This run uses the IHP SG13G2 PDK with a modified .lib file. The gates' delay, capacitance and power values were changed, so the results differ from those of the original IHP SG13G2. The other PDK files (.lef, .gds, wire RC) are unchanged.

## src/rtl/forwarding_hazard_unit_pkg.sv

```systemverilog
// Shared definitions for the EX forwarding / load-use hazard unit and the EX operand muxes.
package forwarding_hazard_unit_pkg;

    localparam int REG_ADDR_W = 5;

    localparam logic [1:0] FWD_REG = 2'b00;
    localparam logic [1:0] FWD_MEM = 2'b01;
    localparam logic [1:0] FWD_WB  = 2'b10;

    typedef enum logic {
        ST_RUN   = 1'b0,
        ST_STALL = 1'b1
    } state_e;

endpackage

```

## src/rtl/forwarding_hazard_unit_if.sv

```systemverilog
// ID/EX-side signals of the forwarding/hazard unit; the pipeline is master, the unit is slave.
interface forwarding_hazard_unit_if #(
    parameter int REG_ADDR_W = forwarding_hazard_unit_pkg::REG_ADDR_W,
    parameter int CNT_W      = 32
);
    logic                  i_enable;
    logic                  i_flush;
    logic [REG_ADDR_W-1:0] i_rs_id;
    logic [REG_ADDR_W-1:0] i_rt_id;
    logic                  i_use_rt_id;
    logic [REG_ADDR_W-1:0] i_rd_rt_ex;
    logic                  i_regwrite_ex;
    logic                  i_memread_ex;
    logic [1:0]            o_cortocircuitoA;
    logic [1:0]            o_cortocircuitoB;
    logic                  o_stall;
    logic                  o_bubble;
    logic [CNT_W-1:0]      o_stall_count;

    modport master (
        output i_enable, i_flush, i_rs_id, i_rt_id, i_use_rt_id,
               i_rd_rt_ex, i_regwrite_ex, i_memread_ex,
        input  o_cortocircuitoA, o_cortocircuitoB, o_stall, o_bubble, o_stall_count
    );

    modport slave (
        input  i_enable, i_flush, i_rs_id, i_rt_id, i_use_rt_id,
               i_rd_rt_ex, i_regwrite_ex, i_memread_ex,
        output o_cortocircuitoA, o_cortocircuitoB, o_stall, o_bubble, o_stall_count
    );
endinterface

```

## src/rtl/forwarding_hazard_unit_fwd_select.sv

```systemverilog
// Forwarding select for one ID source operand against the shadow EX and MEM destinations.
module fwd_select #(
    parameter int ADDR_W = forwarding_hazard_unit_pkg::REG_ADDR_W
) (
    input  logic [ADDR_W-1:0] x,
    input  logic [ADDR_W-1:0] ex_dst,
    input  logic              ex_wr,
    input  logic              ex_memread,
    input  logic [ADDR_W-1:0] mem_dst,
    input  logic              mem_wr,
    output logic [1:0]        sel
);
    import forwarding_hazard_unit_pkg::*;

    // A load in EX has no ALU result to forward; the stall path handles it instead.
    always_comb begin
        sel = FWD_REG;
        if (ex_wr && !ex_memread && (x != '0) && (ex_dst == x)) begin
            sel = FWD_MEM;
        end else if (mem_wr && (x != '0) && (mem_dst == x)) begin
            sel = FWD_WB;
        end
    end
endmodule

```

## src/rtl/forwarding_hazard_unit.sv

```systemverilog
// Registered EX forwarding selects plus single-cycle load-use stall/bubble generation.
module forwarding_hazard_unit #(
    parameter int REG_ADDR_W = forwarding_hazard_unit_pkg::REG_ADDR_W,
    parameter int CNT_W      = 32
) (
    input  logic                     i_clock,
    input  logic                     i_reset,
    forwarding_hazard_unit_if.slave  bus
);
    import forwarding_hazard_unit_pkg::*;

    state_e                state_q, state_d;
    logic [REG_ADDR_W-1:0] mem_dst_q, mem_dst_d;
    logic                  mem_wr_q, mem_wr_d;
    logic [REG_ADDR_W-1:0] wb_dst_q, wb_dst_d;
    logic                  wb_wr_q, wb_wr_d;
    logic [1:0]            sel_a_q, sel_a_d;
    logic [1:0]            sel_b_q, sel_b_d;
    logic [CNT_W-1:0]      cnt_q, cnt_d;

    logic       hazard;
    logic       stall;
    logic [1:0] sel_a_c;
    logic [1:0] sel_b_c;

    fwd_select #(.ADDR_W(REG_ADDR_W)) u_sel_a (
        .x(bus.i_rs_id), .ex_dst(bus.i_rd_rt_ex), .ex_wr(bus.i_regwrite_ex),
        .ex_memread(bus.i_memread_ex), .mem_dst(mem_dst_q), .mem_wr(mem_wr_q),
        .sel(sel_a_c)
    );

    fwd_select #(.ADDR_W(REG_ADDR_W)) u_sel_b (
        .x(bus.i_rt_id), .ex_dst(bus.i_rd_rt_ex), .ex_wr(bus.i_regwrite_ex),
        .ex_memread(bus.i_memread_ex), .mem_dst(mem_dst_q), .mem_wr(mem_wr_q),
        .sel(sel_b_c)
    );

    // Only one stall per load: the STALL state masks a hazard that is still visible.
    always_comb begin
        hazard = bus.i_memread_ex && bus.i_regwrite_ex && (bus.i_rd_rt_ex != '0) &&
                 ((bus.i_rd_rt_ex == bus.i_rs_id) ||
                  (bus.i_use_rt_id && (bus.i_rd_rt_ex == bus.i_rt_id)));
        stall  = hazard && (state_q == ST_RUN) && !bus.i_flush && !i_reset;
    end

    always_comb begin
        state_d   = state_q;
        mem_dst_d = mem_dst_q;
        mem_wr_d  = mem_wr_q;
        wb_dst_d  = wb_dst_q;
        wb_wr_d   = wb_wr_q;
        sel_a_d   = sel_a_q;
        sel_b_d   = sel_b_q;
        cnt_d     = cnt_q;
        if (bus.i_enable) begin
            mem_dst_d = bus.i_rd_rt_ex;
            mem_wr_d  = bus.i_regwrite_ex;
            wb_dst_d  = mem_dst_q;
            wb_wr_d   = mem_wr_q;
            sel_a_d   = (bus.i_flush || stall) ? FWD_REG : sel_a_c;
            sel_b_d   = (bus.i_flush || stall) ? FWD_REG : sel_b_c;
            case (state_q)
                ST_RUN:   state_d = stall ? ST_STALL : ST_RUN;
                default:  state_d = ST_RUN;
            endcase
            if (stall && (cnt_q != '1)) begin
                cnt_d = cnt_q + CNT_W'(1);
            end
        end
    end

    always_ff @(posedge i_clock) begin
        if (i_reset) begin
            state_q   <= ST_RUN;
            mem_dst_q <= '0;
            mem_wr_q  <= 1'b0;
            wb_dst_q  <= '0;
            wb_wr_q   <= 1'b0;
            sel_a_q   <= FWD_REG;
            sel_b_q   <= FWD_REG;
            cnt_q     <= '0;
        end else begin
            state_q   <= state_d;
            mem_dst_q <= mem_dst_d;
            mem_wr_q  <= mem_wr_d;
            wb_dst_q  <= wb_dst_d;
            wb_wr_q   <= wb_wr_d;
            sel_a_q   <= sel_a_d;
            sel_b_q   <= sel_b_d;
            cnt_q     <= cnt_d;
        end
    end

    assign bus.o_cortocircuitoA = sel_a_q;
    assign bus.o_cortocircuitoB = sel_b_q;
    assign bus.o_stall          = stall;
    assign bus.o_bubble         = stall;
    assign bus.o_stall_count    = cnt_q;
endmodule
```

## src/flat_wrapper.sv

```systemverilog
// flat-port wrapper written by rule: the top's interface ports become plain ports
module forwarding_hazard_unit_flat import forwarding_hazard_unit_pkg::*;
#(
    parameter int REG_ADDR_W = forwarding_hazard_unit_pkg::REG_ADDR_W,
    parameter int CNT_W      = 32
)
  (i_clock, i_reset, bus_i_enable, bus_i_flush, bus_i_rs_id, bus_i_rt_id, bus_i_use_rt_id, bus_i_rd_rt_ex, bus_i_regwrite_ex, bus_i_memread_ex, bus_o_cortocircuitoA, bus_o_cortocircuitoB, bus_o_stall, bus_o_bubble, bus_o_stall_count);
  forwarding_hazard_unit_if #(.REG_ADDR_W(REG_ADDR_W), .CNT_W(CNT_W)) bus_i ();
  input  logic i_clock;
  input  logic i_reset;
  input wire logic [$bits(bus_i.i_enable)-1:0] bus_i_enable;
  input wire logic [$bits(bus_i.i_flush)-1:0] bus_i_flush;
  input wire logic [$bits(bus_i.i_rs_id)-1:0] bus_i_rs_id;
  input wire logic [$bits(bus_i.i_rt_id)-1:0] bus_i_rt_id;
  input wire logic [$bits(bus_i.i_use_rt_id)-1:0] bus_i_use_rt_id;
  input wire logic [$bits(bus_i.i_rd_rt_ex)-1:0] bus_i_rd_rt_ex;
  input wire logic [$bits(bus_i.i_regwrite_ex)-1:0] bus_i_regwrite_ex;
  input wire logic [$bits(bus_i.i_memread_ex)-1:0] bus_i_memread_ex;
  output wire logic [$bits(bus_i.o_cortocircuitoA)-1:0] bus_o_cortocircuitoA;
  output wire logic [$bits(bus_i.o_cortocircuitoB)-1:0] bus_o_cortocircuitoB;
  output wire logic [$bits(bus_i.o_stall)-1:0] bus_o_stall;
  output wire logic [$bits(bus_i.o_bubble)-1:0] bus_o_bubble;
  output wire logic [$bits(bus_i.o_stall_count)-1:0] bus_o_stall_count;
  assign bus_i.i_enable = bus_i_enable;
  assign bus_i.i_flush = bus_i_flush;
  assign bus_i.i_rs_id = bus_i_rs_id;
  assign bus_i.i_rt_id = bus_i_rt_id;
  assign bus_i.i_use_rt_id = bus_i_use_rt_id;
  assign bus_i.i_rd_rt_ex = bus_i_rd_rt_ex;
  assign bus_i.i_regwrite_ex = bus_i_regwrite_ex;
  assign bus_i.i_memread_ex = bus_i_memread_ex;
  assign bus_o_cortocircuitoA = bus_i.o_cortocircuitoA;
  assign bus_o_cortocircuitoB = bus_i.o_cortocircuitoB;
  assign bus_o_stall = bus_i.o_stall;
  assign bus_o_bubble = bus_i.o_bubble;
  assign bus_o_stall_count = bus_i.o_stall_count;
  forwarding_hazard_unit #(.REG_ADDR_W(REG_ADDR_W), .CNT_W(CNT_W)) u_core (.i_clock(i_clock), .i_reset(i_reset), .bus(bus_i));
endmodule
```

## config.mk

```make
export PLATFORM = ihp-sg13g2
export DESIGN_NAME = forwarding_hazard_unit_flat
export DESIGN_NICKNAME = d
export VERILOG_FILES = /design/src/rtl/forwarding_hazard_unit_pkg.sv /design/src/rtl/forwarding_hazard_unit_if.sv /design/src/rtl/forwarding_hazard_unit_fwd_select.sv /design/src/rtl/forwarding_hazard_unit.sv /design/src/flat_wrapper.sv
export SDC_FILE = /design/constraint.sdc
export NUM_CORES = 1
export LEC_CHECK = 0
export BUFFER_PORTS_ARGS = -buffer_cell sg13g2_buf_2
export CAP_MARGIN = 20
export CORE_ASPECT_RATIO = 0.7
export CORE_MARGIN = 20
export CORE_UTILIZATION = 57
export CTS_BUF_LIST = sg13g2_buf_4 sg13g2_buf_8
export CTS_CLUSTER_DIAMETER = 80
export DETAILED_ROUTE_END_ITERATION = 8
export LIB_FILES = /design/modified/sg13g2_stdcell_typ_1p20V_25C.lib
export PLACE_DENSITY = 0.82
export RECOVER_POWER = 100
export SLEW_MARGIN = 20
export SYNTH_ARGS = -nofsm -noshare
export SYNTH_HDL_FRONTEND = slang
export SYNTH_SLANG_ARGS = --single-unit
```

## constraint.sdc

```tcl
create_clock -name i_clock -period 2.28 [get_ports i_clock]
set_clock_uncertainty 0.1 [all_clocks]
set_input_delay 0.228 -clock i_clock [delete_from_list [all_inputs] [get_ports i_clock]]
set_output_delay 0.228 -clock i_clock [all_outputs]
set_load 0.1 [all_outputs]
```

## ihp-sg13g2_excerpts/config.mk

```make
# From ihp-sg13g2/config.mk (excerpt)
# The design's config.mk overrides what is set with ?=.
export DONT_USE_CELLS += \
sg13g2_lgcp_1 \
sg13g2_sighold \
sg13g2_slgcp_1 \
sg13g2_dfrbp_2
export IO_PLACER_V ?= Metal2
export IO_PLACER_H ?= Metal3
export CORE_MARGIN ?= 17.5
export PLACE_DENSITY ?= 0.65
export MIN_ROUTING_LAYER    ?= Metal2
export MAX_ROUTING_LAYER    ?= Metal5
```

## ihp-sg13g2_excerpts/tech.lef

```lef
# From ihp-sg13g2/lef/sg13g2_tech.lef (excerpt)
LAYER Metal2
  TYPE ROUTING ;
  DIRECTION VERTICAL ;
  PITCH 0.48 ;
  WIDTH 0.20 ;
END Metal2
LAYER Metal3
  TYPE ROUTING ;
  DIRECTION HORIZONTAL ;
  PITCH 0.42 ;
  WIDTH 0.20 ;
END Metal3
LAYER Metal4
  TYPE ROUTING ;
  DIRECTION VERTICAL ;
  PITCH 0.48 ;
  WIDTH 0.20 ;
END Metal4
LAYER Metal5
  TYPE ROUTING ;
  DIRECTION HORIZONTAL ;
  PITCH 0.42 ;
  WIDTH 0.20 ;
END Metal5
# From ihp-sg13g2/lef/sg13g2_stdcell.lef (excerpt)
SITE CoreSite
  CLASS CORE ;
  SIZE 0.48 BY 3.78 ;
END CoreSite
```

## ihp-sg13g2_excerpts/setRC.tcl

```tcl
# From ihp-sg13g2/setRC.tcl (excerpt)
# kohm/um and pF/um, for estimates until the routed wires are extracted.
set_layer_rc -layer Metal2 -resistance 2.53519E-03 -capacitance 1.69121E-04
set_layer_rc -layer Metal3 -resistance 1.54329E-03 -capacitance 1.82832E-04
set_layer_rc -layer Metal4 -resistance 6.31424E-04 -capacitance 1.66454E-04
set_layer_rc -layer Metal5 -resistance 6.84051E-04 -capacitance 8.57431E-05
set_wire_rc -signal -resistance 2.07259E-03 -capacitance 1.73072E-04
set_wire_rc -clock -resistance 2.48603E-03 -capacitance 1.44812E-04
```

## ihp-sg13g2_excerpts/modified/cells.lib

```liberty
/* modified .lib: these are not the original PDK's values */
/* Excerpt of the modified library that the flow read. It holds, for a selection of cell families,
   the type with the most total area after synthesis. Some cells of the worst setup path after
   synthesis are included. Some of that path's arcs have their delay table, with only the index
   points near the path's slews and loads. Where several tables fit an arc's edges, the slowest sets
   its delay; tables that set no delay on this path are left out. Further tables are examples, with
   their first few index points only. Everything else is left out. */
/* /design/modified/sg13g2_stdcell_typ_1p20V_25C.lib (modified) */
library (sg13g2_stdcell_typ_1p20V_25C) {
  delay_model : table_lookup;
  capacitive_load_unit (1,pf);
  leakage_power_unit : "1pW";
  time_unit : "1ns";
  voltage_unit : "1V";
  nom_voltage : 1.2;
  power_lut_template (POWER_7x7ds1) {
    variable_1 : input_transition_time;
    variable_2 : total_output_net_capacitance;
  }
  lu_table_template (TIMING_DELAY_7x7ds1) {
    variable_1 : input_net_transition;
    variable_2 : total_output_net_capacitance;
  }
  power_lut_template (passive_POWER_7x1ds1) {
    variable_1 : input_transition_time;
  }
  cell (sg13g2_a21oi_1) {
    area : 9.072;
    cell_leakage_power : 162.557;
    pin (Y) {
      direction : "output";
      function : "!((A1*A2)+B1)";
      max_capacitance : 0.3;
    }
    pin (A1) {
      direction : "input";
      capacitance : 0.00364684;
    }
    pin (A2) {
      direction : "input";
      capacitance : 0.00368988;
    }
    pin (B1) {
      direction : "input";
      capacitance : 0.00348273;
    }
  }
  cell (sg13g2_a22oi_1) {
    area : 10.8486;
    pin (Y) {
      direction : "output";
      function : "!((A1*A2)+(B1*B2))";
      max_capacitance : 0.3;
      timing () {
        related_pin : "A1";
        timing_sense : negative_unate;
        timing_type : combinational;
        when : "(A2 * B1)";
        cell_fall (TIMING_DELAY_7x7ds1) {
          index_1 ("0.0966, 0.174");
          index_2 ("0.001, 0.0234, 0.039");
          values ( \
            "0.0996729, 0.238039, 0.322661", \
            "0.126371, 0.287046, 0.375928" \
          );
        }
      }
    }
    pin (A1) {
      direction : "input";
      capacitance : 0.00375537;
    }
    pin (A2) {
      direction : "input";
      capacitance : 0.00374578;
    }
    pin (B1) {
      direction : "input";
      capacitance : 0.00367582;
    }
    pin (B2) {
      direction : "input";
      capacitance : 0.00364862;
    }
  }
  cell (sg13g2_and4_1) {
    area : 14.5152;
    cell_leakage_power : 250.65;
    pin (X) {
      direction : "output";
      function : "(A*B*C*D)";
      max_capacitance : 0.3;
      timing () {
        related_pin : "A";
        timing_sense : positive_unate;
        timing_type : combinational;
        cell_rise (TIMING_DELAY_7x7ds1) {
          index_1 ("0.0186, 0.0966");
          index_2 ("0.001, 0.0234, 0.039");
          values ( \
            "0.0921642, 0.159286, 0.196197", \
            "0.116527, 0.184205, 0.221049" \
          );
        }
      }
    }
    pin (A) {
      direction : "input";
      capacitance : 0.00315179;
    }
    pin (B) {
      direction : "input";
      capacitance : 0.0033194;
    }
    pin (C) {
      direction : "input";
      capacitance : 0.00331328;
    }
    pin (D) {
      direction : "input";
      capacitance : 0.00332387;
    }
  }
  cell (sg13g2_buf_1) {
    area : 7.2576;
    cell_leakage_power : 135.69;
    pin (X) {
      direction : "output";
      function : "A";
      max_capacitance : 0.3;
    }
    pin (A) {
      direction : "input";
      capacitance : 0.00194652;
    }
  }
  cell (sg13g2_buf_4) {
    area : 14.5152;
    pin (X) {
      direction : "output";
      function : "A";
      max_capacitance : 1.2;
      timing () {
        related_pin : "A";
        timing_sense : positive_unate;
        timing_type : combinational;
        cell_fall (TIMING_DELAY_7x7ds1) {
          index_1 ("0.0966, 0.174");
          index_2 ("0.001, 0.0936");
          values ( \
            "0.130797, 0.216222", \
            "0.163128, 0.251286" \
          );
        }
      }
    }
    pin (A) {
      direction : "input";
      capacitance : 0.00318385;
    }
  }
  cell (sg13g2_dfrbpq_1) {
    area : 48.9888;
    cell_leakage_power : 719.828;
    pin (Q) {
      direction : "output";
      function : "IQ";
      max_capacitance : 0.3;
      timing () {
        related_pin : "CLK";
        timing_sense : non_unate;
        timing_type : rising_edge;
        cell_rise (TIMING_DELAY_7x7ds1) {
          index_1 ("0.0186, 0.0966, 0.174");
          index_2 ("0.001, 0.0234, 0.039");
          values ( \
            "0.225089, 0.319041, 0.381416", \
            "0.279192, 0.373971, 0.436513", \
            "0.316155, 0.41076, 0.473286" \
          );
        }
      }
    }
    pin (CLK) {
      direction : "input";
      capacitance : 0.00282507;
      internal_power () {
        rise_power (passive_POWER_7x1ds1) {
          index_1 ("0.0186, 0.0966");
          values ( \
            "0.0108259, 0.0104473" \
          );
        }
      }
    }
    pin (D) {
      direction : "input";
      capacitance : 0.00144801;
    }
    pin (RESET_B) {
      direction : "input";
      capacitance : 0.00518839;
    }
    ff (IQ,IQN) {
      clear : "RESET_B'";
      clocked_on : "CLK";
      next_state : "D";
    }
  }
  cell (sg13g2_inv_1) {
    area : 5.4432;
    cell_leakage_power : 74.9738;
    pin (Y) {
      direction : "output";
      function : "!(A)";
      max_capacitance : 0.3;
      timing () {
        related_pin : "A";
        timing_sense : negative_unate;
        timing_type : combinational;
        cell_rise (TIMING_DELAY_7x7ds1) {
          index_1 ("0.0186, 0.0966");
          index_2 ("0.001, 0.0234, 0.039");
          values ( \
            "0.0230325, 0.0950845, 0.143513", \
            "0.0446134, 0.142664, 0.193023" \
          );
        }
      }
    }
    pin (A) {
      direction : "input";
      capacitance : 0.0031542;
    }
  }
  cell (sg13g2_mux2_1) {
    area : 18.144;
    cell_leakage_power : 204.461;
    pin (X) {
      direction : "output";
      function : "(!S*A0)+(S*A1)";
      max_capacitance : 0.3;
      timing () {
        related_pin : "A0";
        timing_sense : positive_unate;
        timing_type : combinational;
        cell_rise (TIMING_DELAY_7x7ds1) {
          index_1 ("0.0186, 0.0966, 0.174");
          index_2 ("0.001, 0.0234, 0.039");
          values ( \
            "0.0645429, 0.122237, 0.158501", \
            "0.0935559, 0.151521, 0.187865", \
            "0.113299, 0.171994, 0.208454" \
          );
        }
      }
    }
    pin (A0) {
      direction : "input";
      capacitance : 0.0035313;
    }
    pin (A1) {
      direction : "input";
      capacitance : 0.00366345;
    }
    pin (S) {
      direction : "input";
      capacitance : 0.00641389;
    }
  }
  cell (sg13g2_nand2_1) {
    area : 7.2576;
    cell_leakage_power : 112.931;
    pin (Y) {
      direction : "output";
      function : "!(A*B)";
      max_capacitance : 0.3;
      timing () {
        related_pin : "A";
        timing_sense : negative_unate;
        timing_type : combinational;
        cell_rise (TIMING_DELAY_7x7ds1) {
          index_1 ("0.0186, 0.0966");
          index_2 ("0.001, 0.0234");
          values ( \
            "0.0179472, 0.0686196", \
            "0.0345274, 0.102315" \
          );
        }
      }
      internal_power () {
        related_pin : "B";
        rise_power (POWER_7x7ds1) {
          index_1 ("0.0186, 0.0966, 0.174");
          index_2 ("0.001, 0.0234");
          values ( \
            "0.00199488, 0.00214576", \
            "0.00183887, 0.00200654", \
            "0.00195784, 0.00194348" \
          );
        }
      }
    }
    pin (A) {
      direction : "input";
      capacitance : 0.00271277;
    }
    pin (B) {
      direction : "input";
      capacitance : 0.00279943;
    }
  }
  cell (sg13g2_nor2_1) {
    area : 7.2576;
    cell_leakage_power : 111.117;
    pin (Y) {
      direction : "output";
      function : "!(A+B)";
      max_capacitance : 0.3;
      timing () {
        related_pin : "A";
        timing_sense : negative_unate;
        timing_type : combinational;
        cell_rise (TIMING_DELAY_7x7ds1) {
          index_1 ("0.0186, 0.0966, 0.174");
          index_2 ("0.0648, 0.108, 0.18, 0.3");
          values ( \
            "0.505381, 0.810668, 1.31929, 2.16795", \
            "0.544772, 0.850444, 1.35926, 2.20838", \
            "0.579706, 0.885665, 1.395, 2.24261" \
          );
        }
      }
    }
    pin (A) {
      direction : "input";
      capacitance : 0.00304068;
    }
    pin (B) {
      direction : "input";
      capacitance : 0.00291906;
    }
  }
  cell (sg13g2_nor3_2) {
    area : 16.3296;
    pin (Y) {
      direction : "output";
      function : "!(A+B+C)";
      max_capacitance : 0.6;
      timing () {
        related_pin : "A";
        timing_sense : negative_unate;
        timing_type : combinational;
        cell_rise (TIMING_DELAY_7x7ds1) {
          index_1 ("0.0186, 0.0966, 0.174");
          index_2 ("0.001, 0.0468");
          values ( \
            "0.0858791, 0.337651", \
            "0.116715, 0.371301", \
            "0.135023, 0.398038" \
          );
        }
      }
    }
    pin (A) {
      direction : "input";
      capacitance : 0.00575969;
    }
    pin (B) {
      direction : "input";
      capacitance : 0.0057518;
    }
    pin (C) {
      direction : "input";
      capacitance : 0.00557185;
    }
  }
  cell (sg13g2_o21ai_1) {
    area : 9.072;
    cell_leakage_power : 140.57;
    pin (Y) {
      direction : "output";
      function : "!((A1+A2)*B1)";
      max_capacitance : 0.3;
      timing () {
        related_pin : "A1";
        timing_sense : negative_unate;
        timing_type : combinational;
        cell_rise (TIMING_DELAY_7x7ds1) {
          index_1 ("0.0186, 0.0966");
          index_2 ("0.001, 0.0234");
          values ( \
            "0.0835519, 0.279534", \
            "0.119185, 0.32004" \
          );
        }
      }
    }
    pin (A1) {
      direction : "input";
      capacitance : 0.00337155;
    }
    pin (A2) {
      direction : "input";
      capacitance : 0.0033406;
    }
    pin (B1) {
      direction : "input";
      capacitance : 0.00320963;
    }
  }
  cell (sg13g2_or4_1) {
    area : 14.5152;
    cell_leakage_power : 172.512;
    pin (X) {
      direction : "output";
      function : "(A+B+C+D)";
      max_capacitance : 0.3;
      timing () {
        related_pin : "A";
        timing_sense : positive_unate;
        timing_type : combinational;
        cell_rise (TIMING_DELAY_7x7ds1) {
          index_1 ("0.0186, 0.0966");
          index_2 ("0.001, 0.0234");
          values ( \
            "0.0587685, 0.119356", \
            "0.0962481, 0.156703" \
          );
        }
      }
    }
    pin (A) {
      direction : "input";
      capacitance : 0.00238082;
    }
    pin (B) {
      direction : "input";
      capacitance : 0.00229738;
    }
    pin (C) {
      direction : "input";
      capacitance : 0.00226724;
    }
    pin (D) {
      direction : "input";
      capacitance : 0.00219171;
    }
  }
  cell (sg13g2_tiehi) {
    area : 7.2576;
    cell_leakage_power : 51.0982;
    pin (L_HI) {
      direction : "output";
      function : "1";
    }
  }
  cell (sg13g2_xnor2_1) {
    area : 14.5152;
    cell_leakage_power : 183.081;
    pin (Y) {
      direction : "output";
      function : "!(A^B)";
      max_capacitance : 0.3;
      internal_power () {
        related_pin : "B";
        rise_power (POWER_7x7ds1) {
          index_1 ("0.0186, 0.0966, 0.174");
          index_2 ("0.001, 0.0234, 0.039");
          values ( \
            "0.0046137, 0.00459453, 0.00448986", \
            "0.00441813, 0.00450957, 0.00448735", \
            "0.00442137, 0.00451765, 0.00448576" \
          );
        }
      }
    }
    pin (A) {
      direction : "input";
      capacitance : 0.00708346;
    }
    pin (B) {
      direction : "input";
      capacitance : 0.00641127;
    }
  }
  cell (sg13g2_xor2_1) {
    area : 14.5152;
    pin (X) {
      direction : "output";
      function : "(A^B)";
      max_capacitance : 0.3;
      timing () {
        related_pin : "A";
        timing_sense : positive_unate;
        timing_type : combinational;
        when : "!B";
        cell_fall (TIMING_DELAY_7x7ds1) {
          index_1 ("0.0186, 0.0966");
          index_2 ("0.001, 0.0234");
          values ( \
            "0.105188, 0.179028", \
            "0.139898, 0.214955" \
          );
        }
      }
    }
    pin (A) {
      direction : "input";
      capacitance : 0.00723904;
    }
    pin (B) {
      direction : "input";
      capacitance : 0.00647087;
    }
  }
}
```

# results with the modified .lib
# [Cells and area after synthesis, for the excerpt's cell types]
[synth_cells_by_type] cell_type="dfrbpq_1" count=43 area_um2=2106.5
[synth_cells_by_type] cell_type="xnor2_1" count=23 area_um2=333.8
[synth_cells_by_type] cell_type="nand2_1" count=37 area_um2=268.5
[synth_cells_by_type] cell_type="nor2_1" count=33 area_um2=239.5
[synth_cells_by_type] cell_type="xor2_1" count=15 area_um2=217.7
[synth_cells_by_type] cell_type="mux2_1" count=9 area_um2=163.3
[synth_cells_by_type] cell_type="a21oi_1" count=17 area_um2=154.2
[synth_cells_by_type] cell_type="and4_1" count=7 area_um2=101.6
[synth_cells_by_type] cell_type="buf_1" count=10 area_um2=72.6
[synth_cells_by_type] cell_type="inv_1" count=13 area_um2=70.8
[synth_cells_by_type] cell_type="buf_4" count=3 area_um2=43.5
[synth_cells_by_type] cell_type="nor3_2" count=2 area_um2=32.7
[synth_cells_by_type] cell_type="or4_1" count=2 area_um2=29.0
[synth_cells_by_type] cell_type="o21ai_1" count=3 area_um2=27.2
[synth_cells_by_type] cell_type="a22oi_1" count=1 area_um2=10.8
[synth_cells_by_type] cell_type="tiehi" count=1 area_um2=7.3
[synth_cells_by_type] cell_type="types not in the excerpt (13)" count=77 area_um2=811.0
[synth_cells_by_type] cell_type="all cells" count=296 area_um2=4690.2

# [Slew, load and delay along the worst setup path after synthesis]
# No wires, ideal clock.
[synth_path_start] kind="input-to-output" input_arrival_ns=0.2280
[synth_arcs] cell_type="xor2_1" pins="A -> X" edge_in_out="fall -> fall" input_slew_ns=0.0000 load_cap_pF=0.0058 cell_delay_ns=0.1128
[synth_arcs] cell_type="nor3_2" pins="A -> Y" edge_in_out="fall -> rise" input_slew_ns=0.0628 load_cap_pF=0.0103 cell_delay_ns=0.1546
[synth_arcs] cell_type="a22oi_1" pins="A1 -> Y" edge_in_out="rise -> fall" input_slew_ns=0.1294 load_cap_pF=0.0054 cell_delay_ns=0.1401
[synth_arcs] cell_type="buf_4" pins="A -> X" edge_in_out="fall -> fall" input_slew_ns=0.0989 load_cap_pF=0.0387 cell_delay_ns=0.1666
[synth_arcs] cell_type="nor2_1" pins="A -> Y" edge_in_out="fall -> rise" input_slew_ns=0.0601 load_cap_pF=0.1107 cell_delay_ns=0.8512
[synth_arcs] cell_type="buf_1" pins="A -> X" edge_in_out="rise -> rise" input_slew_ns=1.1174 load_cap_pF=0.1000 cell_delay_ns=0.6699
[synth_path_end] arrival_ns=2.3231 required_time_ns=1.9520 setup_slack_ns=-0.3711

# results with the modified .lib
==> results.txt <==
fraction of the mapped netlist area in simple logic gates - 31.1%
VDD IR-drop max - 0.00362 V
RSZ-0062 raised after global routing - false
Initial Utilization - 60.5%
drt first pass iters - 4
postcts setup bufs - 0
number of global-route vias before repair - 2412
Post-Route WL - 9.57 mm
Syn Inst Count - 296
Hold Path Class - primary input to flip-flop
Placer Congestion - 0.534
Max Cap Viol - 0
vias per cell - 5.59
Core ar. - 7760 µm²
Clock Tree Buf Depth - 2
min Tclk post-route - 2.12 ns
largest net degree at the start of global routing - 9
vias post-DR - 2292
mapped cell area - 4690 µm²
IO buf count - 59
DP Wirelength - 7.70 mm
GRT Overall Usage - 7.76%
mux share of post-synthesis cell area - 3.48%
H-Tree Depth - 3
share of cells above drive strength 1 - 8.54%
tapcell count - 0
post-synthesis compound-gate area fraction - 4.41%
top-count cell post-synth - dfrbpq_1
syn avg cell area - 15.8 µm²
CTS tree - built
Least-Margin Pin Slew - 0.572 ns
DR DRC count - 0
pins over their fanout limit - 0
CP Capture Type - output port
CP max stage delay - 0.31 ns
Worst EP required - 1.95 ns
Rows - 19
grt Metal2 use - 19.1%
root buf cell - buf_4
Synth area leader - dfrbpq_1
dpl cells - 396
CP Cell Sequence - buf_2 > xor2_1 > nor3_1 > a22oi_1 > buf_1 > nor2_2 > buf_4
Die Y - 116 µm
Arrival @ worst endpoint - 1.80 ns
setup TNS - 0 ns
worst skew pair latency - 0.32 ns
WL/cell - 23.3 µm
initial DRC count - 114
final setup violation count - 0
status - finished, final reports clean
synth unique cells - 29
die width - 148 µm
Synthesis Warnings - 1
xor and xnor fraction of the mapped netlist area - 11.8%
gr busiest metal - Metal2
first-pass GRT wire length - 15.0 mm
Metal3 usage - 12.6%
# nets final - 429
# diodes - 0
Finished Layout Cells - 410
crit-path max FO - 8
largest family of logic cells by synthesized area - simple AND/OR/NAND/NOR gates
Layout Utilization - 72.0%
Slowest cell on crit path - buf_4
Sink Count - 43
CP bufs+invs - 3
Crit Path Class - primary input to output port
Synth top area share - 44.9%
gr ovfl total - 0
fin crit share - 93.2%
area grow syn2layout - 19.0%
Relative slew margins - 77.2%
prevailing post-synth register cell - dfrbpq_1
Synth Register Bits - 43
CP Launch Type - primary input
Layout fillers - 409
initial antenna violation count - 0
CP delay by family, top - buffers and inverters
Ports - 60
Slew Limit Fails - 0
cts bufs inserted - 9
top post-synthesis cells by count - dfrbpq_1, nand2_1, nor2_1, xnor2_1
final hold vios - 0
Power Density - 249 nW/µm²
Die Area - 17200 µm²
Max Clk Rate - 471 MHz
Clock transition at path regs - 0.07 ns
leakage power - 0.155 µW
Synth area leaders - dfrbpq_1, xnor2_1, nand2_1
register area share after synthesis - 44.9%
Metal4 GRT Util - 0.0528%
DRT antenna net count - 0
area by class of cell:
cell class                      count  area, µm²  share of cell area, %
Multi-Input combinational cell    225       2360                   42.3
Sequential cell                    43       2110                   37.7
Inverter                           13       70.8                   1.27
Tie cell                           43        312                   5.59
Clock inverter                      5       27.2                  0.487
Clock buffer                        9        131                   2.34
Timing Repair Buffer               72        573                   10.3
per-layer routing:
metal / routed length (µm) / share of wire (%) / up-vias
Metal1: - / - / 1229
Metal4: 156 / 1.6 / 0
Metal5: 0 / 0 / -
Metal2: 5010 / 52 / 1029
Metal3: 4400 / 46 / 34
final timing paths:
path	from	endpoint	slack (ns)	cells past startpoint
setup / recovery	bus_i_rd_rt_ex[1]	bus_o_bubble	0.16	7
hold / removal	bus_i_regwrite_ex	u_core.mem_wr_q$_SDFFE_PP0P_	0.04	3
setup reg to reg	u_core.state_q$_SDFFE_PP0P_	u_core.bus.o_stall_count[10]$_SDFFE_PP0P_	0.16	6
hold reg to reg	u_core.bus.o_cortocircuitoB[0]$_SDFFE_PP0P_	u_core.bus.o_cortocircuitoB[0]$_SDFFE_PP0P_	0.33	2
stage by stage:
stage               setup slack, ns  cell area (µm²)  total power, µW  hold WS (ns)
floorplan                    0.0923             5000             1070         0.268
global placement              0.186             5500             1090         0.290
detailed placement            0.116             5500             1100         0.301
CTS                           0.137             5660             1400        0.0296
global route                 0.0169             5580             1440        0.0137
finish                        0.155             5580             1390        0.0425
sequential cells by signal (all words and copies together), names as in the netlist:
signal	cells
u_core.bus.o_cortocircuitoA	2
u_core.bus.o_cortocircuitoB	2
u_core.bus.o_stall_count	32
u_core.mem_dst_q	5
u_core.mem_wr_q	1
u_core.state_q	1
power by group:
group | internal (µW) | switching [µW]
sequential | 998 | 4.09
clock | 132 | 179
combinational | 23.3 | 55.5
worst min-delay path: cells and delay by family:
kind                   cells  cell delay [ns]
buffers and inverters      1             0.09
AO/OA/AOI/OAI              1             0.06
AND/OR/NAND/NOR            1             0.03
kinds of logic after synthesis:
| logic type | Yosys count |
|---|---|
| buffers and inverters | 27 |
| other | 1 |
| multiplexers | 9 |
| AND/OR/NAND/NOR | 156 |
| AO/OA/AOI/OAI | 22 |
| flip-flops | 43 |
| XOR/XNOR | 38 |
repair_timing:
item                       4_1_cts  5_1_grt
gates resized for setup          0        2
hold buffers                     0        0
hold endpoints to repair         0        0
setup endpoints to repair        0        2
layout by cell type (no fill, tap or decap), drive strengths merged:
cell / Yosys / layout
xnor2: 23 / 23
and3: 2 / 2
o21ai: 3 / 3
xor2: 15 / 15
dfrbpq: 43 / 43
nand2: 37 / 37
a221oi: 1 / 1
a21oi: 17 / 17
nor4: 20 / 20
nor3: 13 / 13
or4: 2 / 2
nand3b: 2 / 2
tiehi: 1 / 43
nand3: 10 / 10
mux2: 9 / 9
nor2: 33 / 33
nand2b: 5 / 5
a22oi: 1 / 1
buf: 14 / 81
or3: 1 / 1
and4: 7 / 7
nand4: 11 / 11
nor2b: 8 / 8
inv: 13 / 18
and2: 5 / 5
Power figures use the tool's default switching activity.
